File: src/rtl/debounce_pkg.sv
// Shared types and defaults for the debounce/edge-detect block.
// The state enumeration is shared so other blocks can decode debounce state.
package debounce_pkg;

  localparam int DEFAULT_STABLE_CYCLES = 16;

  typedef enum logic [1:0] {
    ST_LOW      = 2'b00,
    ST_CHK_HIGH = 2'b01,
    ST_HIGH     = 2'b10,
    ST_CHK_LOW  = 2'b11
  } state_e;

  // Debounced level implied by a state: HIGH and CHK_LOW both present dout=1.
  function automatic logic level_of(input state_e st);
    return (st == ST_HIGH) || (st == ST_CHK_LOW);
  endfunction

  function automatic logic is_checking(input state_e st);
    return (st == ST_CHK_HIGH) || (st == ST_CHK_LOW);
  endfunction

endpackage

File: src/rtl/sync_2ff.sv
// Generic two-flop synchronizer for a single asynchronous bit.
// Both stages clear on the asynchronous active-low reset.
module sync_2ff (
  input  logic clk,
  input  logic rst_async_n,
  input  logic d,
  output logic q
);

  logic meta_d, meta_q;
  logic sync_d, sync_q;

  always_comb begin
    meta_d = d;
    sync_d = meta_q;
  end

  always_ff @(posedge clk or negedge rst_async_n) begin
    if (!rst_async_n) begin
      meta_q <= 1'b0;
      sync_q <= 1'b0;
    end else begin
      meta_q <= meta_d;
      sync_q <= sync_d;
    end
  end

  assign q = sync_q;

endmodule

File: src/rtl/debounce_edge.sv
// Debouncer with edge pulses: a new synchronized level is accepted only after
// STABLE_CYCLES consecutive ce-qualified samples, with one-cycle rise/fall pulses.
module debounce_edge
  import debounce_pkg::*;
#(
  parameter int STABLE_CYCLES = DEFAULT_STABLE_CYCLES,
  parameter int CNT_W         = $clog2(STABLE_CYCLES)
) (
  input  logic clk,
  input  logic rst_async_n,
  input  logic rst_sync,
  input  logic din,
  input  logic ce,
  output logic dout,
  output logic rise,
  output logic fall,
  output logic busy
);

  localparam logic [CNT_W-1:0] CNT_LAST = CNT_W'(STABLE_CYCLES - 1);

  state_e           state_d, state_q;
  logic [CNT_W-1:0] cnt_d, cnt_q;
  logic             dout_d, dout_q;
  logic             rise_d, rise_q;
  logic             fall_d, fall_q;
  logic             clr_d, clr_q;
  logic             sync_in;
  logic             s_raw;
  logic             s;

  // The synchronizer has no synchronous clear, so the first stage is fed 0 on a
  // clear and the stale second stage is masked for the following cycle; the FSM
  // therefore sees exactly what it would with both stages cleared.
  assign sync_in = din & ~rst_sync;

  sync_2ff u_sync (
    .clk         (clk),
    .rst_async_n (rst_async_n),
    .d           (sync_in),
    .q           (s_raw)
  );

  assign s = s_raw & ~clr_q;

  always_comb begin
    state_d = state_q;
    cnt_d   = cnt_q;
    rise_d  = 1'b0;
    fall_d  = 1'b0;
    clr_d   = rst_sync;
    if (rst_sync) begin
      state_d = ST_LOW;
      cnt_d   = '0;
    end else begin
      unique case (state_q)
        ST_LOW: begin
          if (s) begin
            state_d = ST_CHK_HIGH;
            cnt_d   = '0;
          end
        end
        ST_CHK_HIGH: begin
          if (!s) begin
            state_d = ST_LOW;
            cnt_d   = '0;
          end else if (ce) begin
            if (cnt_q == CNT_LAST) begin
              state_d = ST_HIGH;
              cnt_d   = '0;
              rise_d  = 1'b1;
            end else begin
              cnt_d = cnt_q + CNT_W'(1);
            end
          end
        end
        ST_HIGH: begin
          if (!s) begin
            state_d = ST_CHK_LOW;
            cnt_d   = '0;
          end
        end
        ST_CHK_LOW: begin
          if (s) begin
            state_d = ST_HIGH;
            cnt_d   = '0;
          end else if (ce) begin
            if (cnt_q == CNT_LAST) begin
              state_d = ST_LOW;
              cnt_d   = '0;
              fall_d  = 1'b1;
            end else begin
              cnt_d = cnt_q + CNT_W'(1);
            end
          end
        end
        default: begin
          state_d = ST_LOW;
          cnt_d   = '0;
        end
      endcase
    end
    dout_d = level_of(state_d);
  end

  always_ff @(posedge clk or negedge rst_async_n) begin
    if (!rst_async_n) begin
      state_q <= ST_LOW;
      cnt_q   <= '0;
      dout_q  <= 1'b0;
      rise_q  <= 1'b0;
      fall_q  <= 1'b0;
      clr_q   <= 1'b0;
    end else begin
      state_q <= state_d;
      cnt_q   <= cnt_d;
      dout_q  <= dout_d;
      rise_q  <= rise_d;
      fall_q  <= fall_d;
      clr_q   <= clr_d;
    end
  end

  assign dout = dout_q;
  assign rise = rise_q;
  assign fall = fall_q;
  assign busy = is_checking(state_q);

endmodule
File: config.mk
export PLATFORM = ihp-sg13g2
export DESIGN_NAME = debounce_edge
export DESIGN_NICKNAME = d
export VERILOG_FILES = /design/src/rtl/debounce_pkg.sv /design/src/rtl/sync_2ff.sv /design/src/rtl/debounce_edge.sv
export SDC_FILE = /design/constraint.sdc
export NUM_CORES = 1
export LEC_CHECK = 0
export BUFFER_PORTS_ARGS = -buffer_cell sg13g2_buf_2
export CORE_AREA = 18 18 81 84
export CTS_BUF_LIST = sg13g2_buf_4 sg13g2_buf_8
export DETAILED_ROUTE_END_ITERATION = 7
export DIE_AREA = 0 0 99 102
export SYNTH_ARGS = -nofsm -noshare
export SYNTH_HDL_FRONTEND = slang
export SYNTH_SLANG_ARGS = --single-unit
File: constraint.sdc
create_clock -name clk -period 1.12 [get_ports clk]
set_clock_uncertainty 0.15 [all_clocks]
set_input_delay 0.112 -clock clk [delete_from_list [all_inputs] [get_ports clk]]
set_output_delay 0.112 -clock clk [all_outputs]
set_load 0.005 [all_outputs]
==> results of run 1 <==
==> layout by cell type, fill, tap and decap left out <==
cell type	synthesis	layout
nor2b_2	1	1
nand2_1	5	5
nor3_1	4	4
xnor2_1	1	1
mux2_1	2	1
buf_1	0	9
nand4_1	4	4
nor2b_1	3	3
dlygate4sd3_1	0	2
nor2_1	3	3
buf_2	1	8
nor4_1	1	1
and4_1	1	1
and2_1	1	1
mux2_2	0	1
dfrbpq_1	11	11
buf_4	0	3
nand3_1	11	11
inv_1	4	5
==> logic make-up after synthesis <==
logic type    share of synthesized area
flops                             0.578
xor+xnor                         0.0156
mux                              0.0389
simple gates                      0.335
buf+inv                          0.0331
==> layer usage <==
layer,GRT usage,up-vias
Metal1,-,239
Metal2,0.0663,183
Metal3,0.0301,10
Metal4,0,0
Metal5,0,-
==> cell type report <==
class                   instances  area, sq um
fillers                       279         2860
flip-flops and latches         11          539
multi-input cells              37          365
repair buffers                 19          171
clock buffers                   3         43.5
inverters                       4         21.8
clock inverters                 1         5.44
==> metrics by stage <==
step | setup WS [ns] | TNS, ns | power [W] | cells | hold slack (ns)
CTS | 0.0349 | 0 | 0.000750 | 72 | 0.0207
global route | -0.00652 | -0.00652 | 0.000777 | 75 | 0.0195
floorplan | 0.0811 | 0 | 0.000552 | 53 | -0.00577
finish | 0.0507 | 0 | 0.000745 | 75 | 0.0227
global placement | 0.0714 | 0 | 0.000567 | 66 | 0.0368
detailed placement | 0.0449 | 0 | 0.000568 | 66 | 0.0385
==> critical path: stages, from the launching register on <==
cell      delay [ns]
dfrbpq_1        0.24
nor2b_1         0.14
mux2_2          0.15
buf_1           0.09
nand4_1         0.11
nand3_1         0.06
==> report_power, final <==
part	switching, W	internal (W)
combinational	0.0000166	0.0000141
sequential	0.00000138	0.000535
clock	0.0000771	0.000101
total	0.0000950	0.000650
==> worst max-delay path by stage <==
stage	to	start	slack, ns	cells past startpoint
after floorplan	dout$_DFF_PN0_	cnt_q[0]$_DFFE_PN0P_	0.08	4
after global placement	cnt_q[0]$_DFFE_PN0P_	u_sync.q$_DFF_PN0_	0.07	5
after detailed placement	cnt_q[0]$_DFFE_PN0P_	u_sync.q$_DFF_PN0_	0.04	5
after CTS	cnt_q[0]$_DFFE_PN0P_	u_sync.q$_DFF_PN0_	0.03	5
after global routing	cnt_q[1]$_DFFE_PN0P_	dout$_DFF_PN0_	-0.007	5
final	cnt_q[1]$_DFFE_PN0P_	dout$_DFF_PN0_	0.05	5
==> sequential cells by signal, indices dropped and copies added (netlist names) <==
| name | count |
|---|---|
| u_sync.q | 1 |
| dout | 1 |
| cnt_q | 4 |
| clr_q | 1 |
| u_sync.meta_q | 1 |
| state_q | 1 |
| fall | 1 |
| rise | 1 |
==> what timing repair did <==
action	in CTS	in global routing
setup buffers	0	3
endpoints found under the setup margin	0	3
hold endpoints to repair	5	0
resized for setup	0	1
hold buffers	2	0
==> flow_summary.yaml, run 1 <==
floorplan:
  dieHeight_um: 102
  core_sq_um: 4010
  pin_count: 9
  taps: 0
  die_w_um: 99
  placementRows: 17
  initial_core_util: 0.233
  dieArea_sq_um: 10100
clock_network:
  htreeDepth: 1
  clkSlewWorstSetupHoldPaths_ns: 0.04
  clock_sinks: 11
  cts_made_buffers: 3
  clockBufferDepth: 2
  root_buffer: "buf_4"
  cts_tree: "done"
  insertion_delay_ns: 0.17
route:
  ant_nets: 0
  wl_metal4_um: 39
  wl_metal2_um: 941
  wl_metal3_um: 530
  drt_iter0_drc: 60
  routed_wl_um: 1510
  highest_layer: "Metal4"
  dr.pass1.iters: 6
  remaining_drc_errors: 0
  wl_per_cell_um: 20.2
  viasPerCell: 5.76
  dr_total_vias: 432
placement:
  placed_area_sq_um: 1040
  port_buffers: 8
  hpwl_um: 1160
  place_congestion: 0.436
worst_setup_path:
  reg2reg_setup_slack_ns: 0.05
  crit_required_ns: 1.02
  crit_fanout: 6
  r2r_start: "dout$_DFF_PN0_"
  r2r-end: "cnt_q[1]$_DFFE_PN0P_"
  end_kind: "register"
  cp_data_arrival_time_ns: 0.97
  start_kind: "register"
  rr_worst_depth: 5
  worstSetupPathType: "register to register"
power_and_ir_drop:
  peakVddDrop_mv: 3.02
  leakage_nw: 182
  pwr_density_cell_nw_per_um2: 651
sta:
  setup_violations: 0
  drv_fanout: 0
  fin_crit_sh: 0.955
  drv_slew: 0
  hold_violations: 0
  period_minus_slack_ns: 1.07
  slew_headroom: 0.931
  worst_pin_slew_ns: 0.172
  fmax_mhz: 935
synthesis:
  synthCells: 53
  yosysTopAreaCell: "dfrbpq_1"
  ys_ff_latch: 11
  avgSynthCellArea_sq_um: 17.6
  ys_types: 15
  synth_ff_type: "dfrbpq_1"
  syn_nets: 58
  synth_top_cell_area_share: 0.578
  yosysWarnings: 1
  synth.area.top_cells: "dfrbpq_1, nand3_1, nand4_1, mux2_1, nand2_1"
  synth.cell_area_sq_um: 933
  seq_area_frac_synth: 0.578
  synthTopCellsByCount: "dfrbpq_1, nand3_1, nand2_1"
finish:
  fin_util: 0.286
  diodes: 0
  drive_above_1_share: 0.173
  synthToLayoutAreaGrowth_pct: 22.8
  finalNetCount: 81
  finalInstanceArea_sq_um: 1140
global_routing:
  grt_max_degree: 8
  grt_pass1_wl_um: 2400
  overflow: 0
  grt_pass1_vias: 388
  grt_usage: 0.0232
  antenna_found_initial: 0
status:
  status: "complete, no violations"
job:
  max-cap-violations: 0
hold_path:
  hp-class: "input pin to asynchronous set/reset pin"
No activity file was read; power rests on OpenSTA's default activity.
==> inputs of run 2 (changes only) <==
--- a/config.mk
+++ b/config.mk
@@ -8,8 +8,10 @@
 export BUFFER_PORTS_ARGS = -buffer_cell sg13g2_buf_2
 export CORE_AREA = 18 18 81 84
 export CTS_BUF_LIST = sg13g2_buf_4 sg13g2_buf_8
+export CTS_CLUSTER_DIAMETER = 40
 export DETAILED_ROUTE_END_ITERATION = 7
 export DIE_AREA = 0 0 99 102
+export RECOVER_POWER = 25
 export SYNTH_ARGS = -nofsm -noshare
 export SYNTH_HDL_FRONTEND = slang
 export SYNTH_SLANG_ARGS = --single-unit
==> run 2 against run 1 <==
Against the previous run: cell area down 0.16%; first-iteration DRC count up 8.3%; clock-buffer cell count unchanged; utilization about the same; cell count unchanged; sequential power about the same; clock power about the same; critical path type unchanged; critical endpoint unchanged.
==> flow_summary.yaml, run 2 (synthesis gave the netlist of run 1 again) <==
finish:
  multiInputGateArea_sq_um: 365
  synthToLayoutAreaGrowth_pct: 22.6
  fin_util: 0.285
  top_register: "cnt_q"
  finalNetCount: 81
  largest_reg_flops: 4
  filler_cell_count: 280
  seq_area_sq_um: 539
  finalInstanceArea_sq_um: 1140
  mostFrequentLayoutCells: "nand3_1, dfrbpq_1, buf_1"
  drive_above_1_share: 0.160
  diodes: 0
hold_path:
  min_from: "ce"
  hp-class: "input pin to register"
floorplan:
  dieHeight_um: 102
  placementRows: 17
  dieArea_sq_um: 10100
  taps: 0
  core_sq_um: 4010
  initial_core_util: 0.233
  pin_count: 9
  die_w_um: 99
sta:
  hold_slack_ns: 0.0242
  slew_headroom: 0.931
  period_minus_slack_ns: 1.07
  fin_crit_sh: 0.955
  fmax_mhz: 935
  hold_violations: 0
  setup_violations: 0
  worst_pin_slew_ns: 0.172
  drv_slew: 0
  drv_fanout: 0
worst_setup_path:
  crit_required_ns: 1.02
  path_cells: "nor2b_1, mux2_2, buf_1, nand4_1, nand3_1"
  crit_slowest_cell: "dfrbpq_1"
  critical_path.max_stage_delay_ns: 0.24
  cp_data_arrival_time_ns: 0.97
  worstSetupPathType: "register to register"
  start_kind: "register"
  critPathTopFamily: "simple AND/OR/NAND/NOR gates"
  crit_fanout: 6
  r2r_start: "dout$_DFF_PN0_"
  worst-path-buf-inv: 1
  end_kind: "register"
  startpoint: "dout$_DFF_PN0_"
route:
  drt_iter0_drc: 65
  routed_wl_um: 1510
  remaining_drc_errors: 0
  ant_nets: 0
  dr_total_vias: 428
  viasPerCell: 5.71
  wl_per_cell_um: 20.1
  dr.pass1.iters: 6
clock_network:
  clock_sinks: 11
  htreeDepth: 1
  cts_made_buffers: 3
  insertion_delay_ns: 0.17
  clockBufferDepth: 2
  root_buffer: "buf_4"
  clkSlewWorstSetupHoldPaths_ns: 0.04
  cts_tree: "done"
power_and_ir_drop:
  peakVddDrop_mv: 3.02
  leakage_nw: 182
  pwr-share-seq: 0.720
  clkPwrFrac: 0.239
  pwr_density_cell_nw_per_um2: 652
  finalPower_w: 0.000745
  swShare: 0.128
  p_sw_w: 0.0000951
  p_comb_frac: 0.041
  internal_power_w: 0.000650
status:
  status: "complete, no violations"
global_routing:
  grt_pass1_vias: 388
  overflow: 0
  grt_pass1_wl_um: 2400
  antenna_found_initial: 0
  grt_max_degree: 8
  grt_usage: 0.0232
placement:
  hpwl_um: 1160
  port_buffers: 8
  place_congestion: 0.436
  placed_area_sq_um: 1040
job:
  max-cap-violations: 0
## run 2: cell types whose count changed in the layout (fill, tap and decap cells not counted)
cell	change
buf_1	+1
buf_2	-1
## run 2: layer usage
metal / routed length [um] / GRT usage / up-vias
Metal1: - / - / 239
Metal2: 955 / 0.0663 / 181
Metal3: 529 / 0.0301 / 8
Metal4: 25 / 0 / 0
Metal5: 0 / 0 / -
## run 2: layout make-up
| cell class | instances | share of cell area |
|---|---|---|
| clock buffer | 3 | 0.0381 |
| clock inverter | 1 | 0.00476 |
| inverter | 4 | 0.0190 |
| multi-input combinational | 37 | 0.319 |
| sequential | 11 | 0.471 |
| timing repair buffer | 19 | 0.148 |
## run 2: path summary, 6_finish.rpt
kind                                         to  slack [ns]  cells past startpoint
max                        cnt_q[1]$_DFFE_PN0P_        0.05                      5
min reg2reg                  u_sync.q$_DFF_PN0_        0.05                      0
max in group asynchronous  cnt_q[1]$_DFFE_PN0P_        0.52                      2
min                        cnt_q[0]$_DFFE_PN0P_        0.02                      3
max reg2reg                cnt_q[1]$_DFFE_PN0P_        0.05                      5
min in group asynchronous    u_sync.q$_DFF_PN0_        0.09                      1
## run 2: through the flow
step                std cells  worst slack (ns)  setup TNS [ns]
floorplan                  53            0.0811               0
global route               75          -0.00652        -0.00652
global placement           66            0.0714               0
CTS                        72            0.0349               0
finish                     75            0.0507               0
detailed placement         66            0.0449               0
## run 2: timing repair
| action | 4_1_cts | 5_1_grt |
|---|---|---|
| hold endpoints to repair | 5 | 0 |
| endpoints found under the setup margin | 0 | 3 |
| setup buffers | 0 | 3 |
| hold buffers | 2 | 0 |
| resized for setup | 0 | 1 |
## run 2: worst min-delay path, delay by kind of cell
| family | cells | cell delay, ns |
|---|---|---|
| buf+inv | 1 | 0.08 |
| simple gates | 2 | 0.11 |
## run 2: power by group through the flow
stage / registers, W / logic, W / clock network [W]
after floorplan: 0.000543 / 0.00000904 / 0
after global placement: 0.000543 / 0.0000249 / 0
after detailed placement: 0.000543 / 0.0000255 / 0
after CTS: 0.000536 / 0.0000296 / 0.000184
after global routing: 0.000536 / 0.0000335 / 0.000208
final: 0.000536 / 0.0000304 / 0.000178
==> inputs of run 3 (changes only) <==
--- a/config.mk
+++ b/config.mk
@@ -6,11 +6,14 @@
 export NUM_CORES = 1
 export LEC_CHECK = 0
 export BUFFER_PORTS_ARGS = -buffer_cell sg13g2_buf_2
-export CORE_AREA = 18 18 81 84
+export CELL_PAD_IN_SITES_DETAIL_PLACEMENT = 0
+export CELL_PAD_IN_SITES_GLOBAL_PLACEMENT = 1
+export CORE_AREA = 35 35 98 101
 export CTS_BUF_LIST = sg13g2_buf_4 sg13g2_buf_8
 export CTS_CLUSTER_DIAMETER = 40
 export DETAILED_ROUTE_END_ITERATION = 7
-export DIE_AREA = 0 0 99 102
+export DIE_AREA = 0 0 133 136
+export PLACE_DENSITY_LB_ADDON = 0.1
 export RECOVER_POWER = 25
 export SYNTH_ARGS = -nofsm -noshare
 export SYNTH_HDL_FRONTEND = slang
==> run 3 against run 2 <==
Against the previous run: worst hold slack worse by 0.020 ns; setup slack better by 0.028 ns; first-iteration DRC count shrank 77%; fmax is 2.7% higher; cell count unchanged; sequential cell count unchanged; cell area rose by 0.48%; critical path depth is 1 lower; critical endpoint is now fall$_DFF_PN0_; largest power group unchanged.
==> flow_summary.yaml, run 3 (synthesis gave the netlist of run 1 again) <==
route:
  wl_metal4_um: 5
  wl_per_cell_um: 22.7
  wl_metal2_um: 812
  viasPerCell: 5.41
  dr.pass1.iters: 2
  routed_wl_um: 1700
  drt_iter0_drc: 15
  remaining_drc_errors: 0
  dr_total_vias: 406
  ant_nets: 0
  wl_metal3_um: 882
sta:
  setup_violations: 0
  hold_violations: 0
  drv_slew: 0
  worst_pin_slew_ns: 0.225
  slew_headroom: 0.910
  drv_fanout: 0
  fin_crit_sh: 0.930
  rsz0062_at_grt: "false"
  tns_ns: 0
  period_minus_slack_ns: 1.04
  fmax_mhz: 960
  setup_slack_ns: 0.0784
job:
  max-cap-violations: 0
clock_network:
  clkSlewWorstSetupHoldPaths_ns: 0.04
  cts_setup_buffers: 0
  cts_made_buffers: 3
  clockBufferDepth: 2
  cts_tree: "done"
  insertion_delay_ns: 0.17
  clock_sinks: 11
  root_buffer: "buf_4"
  htreeDepth: 1
finish:
  synthToLayoutAreaGrowth_pct: 23.2
  filler_cell_count: 262
  mostFrequentLayoutCells: "nand3_1, dfrbpq_1, buf_1"
  finalNetCount: 81
  top_register: "cnt_q"
  diodes: 0
  final_cells: 75
  drive_above_1_share: 0.160
  largest_reg_flops: 4
placement:
  post-place-ws_ns: 0.0822
  port_buffers: 8
  place_inst: 69
  hpwl_um: 1410
  place_congestion: 0.470
status:
  status: "complete, no violations"
power_and_ir_drop:
  leakage_nw: 169
  pwr_density_cell_nw_per_um2: 654
  peakVddDrop_mv: 3.75
worst_setup_path:
  reg2reg_setup_slack_ns: 0.08
  end_kind: "register"
  crit_fanout: 4
  crit_required_ns: 1.00
  cp_data_arrival_time_ns: 0.92
  worstSetupPathType: "register to register"
  start_kind: "register"
floorplan:
  pin_count: 9
  initial_core_util: 0.245
  taps: 0
  core_sq_um: 3800
  dieArea_sq_um: 18100
  placementRows: 16
  die_w_um: 133
  dieHeight_um: 136
hold_path:
  hp-class: "input pin to register"
global_routing:
  grt_pass1_wl_um: 2860
  antenna_found_initial: 0
  gr-usage-metal4: 0
  overflow: 0
  gr-max-usage-layer: "Metal3"
  grt_max_degree: 9
  grt_pass1_vias: 459
  grt_usage: 0.0149
  grtUsagemetal2: 0.0294
  gr-usage-metal3: 0.0299
run 3: power by group:
part           internal (W)  total (W)  switching (W)
clock network      0.000101   0.000184      0.0000829
registers          0.000535   0.000536     0.00000172
logic             0.0000142  0.0000305      0.0000163
run 3: metal layers:
layer | share of wire | vias to the layer above
Metal3 | 0.52 | 2
Metal5 | 0 | -
Metal2 | 0.48 | 164
Metal1 | - | 240
Metal4 | 0.0029 | 0
run 3: repair_timing:
action	in CTS	in global routing
gates resized for setup	0	1
endpoints found under the hold margin	3	0
hold buffers	2	0
endpoints found under the setup margin	0	2
run 3: per-stage QoR:
step	power, W	utilization	hold slack, ns	cell area [sq um]
after global placement	0.000571	0.280	0.0363	1060
after global routing	0.000779	0.302	0.0253	1150
after floorplan	0.000552	-	-0.00577	933
final	0.000751	0.302	0.00384	1150
after CTS	0.000759	0.301	0.00847	1140
after detailed placement	0.000570	0.280	0.0382	1060
run 3: layout make-up:
| cell class | count | area [sq um] | area share |
|---|---|---|---|
| multi-input cells | 37 | 363 | 0.316 |
| clock inverters | 1 | 5.44 | 0.00474 |
| clock buffers | 3 | 43.5 | 0.0379 |
| inverters | 4 | 21.8 | 0.0190 |
| flip-flops and latches | 11 | 539 | 0.469 |
| repair buffers | 19 | 176 | 0.153 |
run 3: final timing paths:
path | startpoint | to | depth (start not counted)
max | cnt_q[2]$_DFFE_PN0P_ | fall$_DFF_PN0_ | 4
min | rst_sync | clr_q$_DFF_PN0_ | 2
max reg2reg | cnt_q[2]$_DFFE_PN0P_ | fall$_DFF_PN0_ | 4
min reg2reg | u_sync.meta_q$_DFF_PN0_ | u_sync.q$_DFF_PN0_ | 0
max in group asynchronous | rst_async_n | clr_q$_DFF_PN0_ | 2
min in group asynchronous | rst_async_n | cnt_q[0]$_DFFE_PN0P_ | 1
run 3: worst max-delay path, cell delays in order, from the launching register on:
cell,delay [ns]
dfrbpq_1,0.21
and4_1,0.18
nand3_1,0.13
buf_1,0.12
nor4_1,0.11
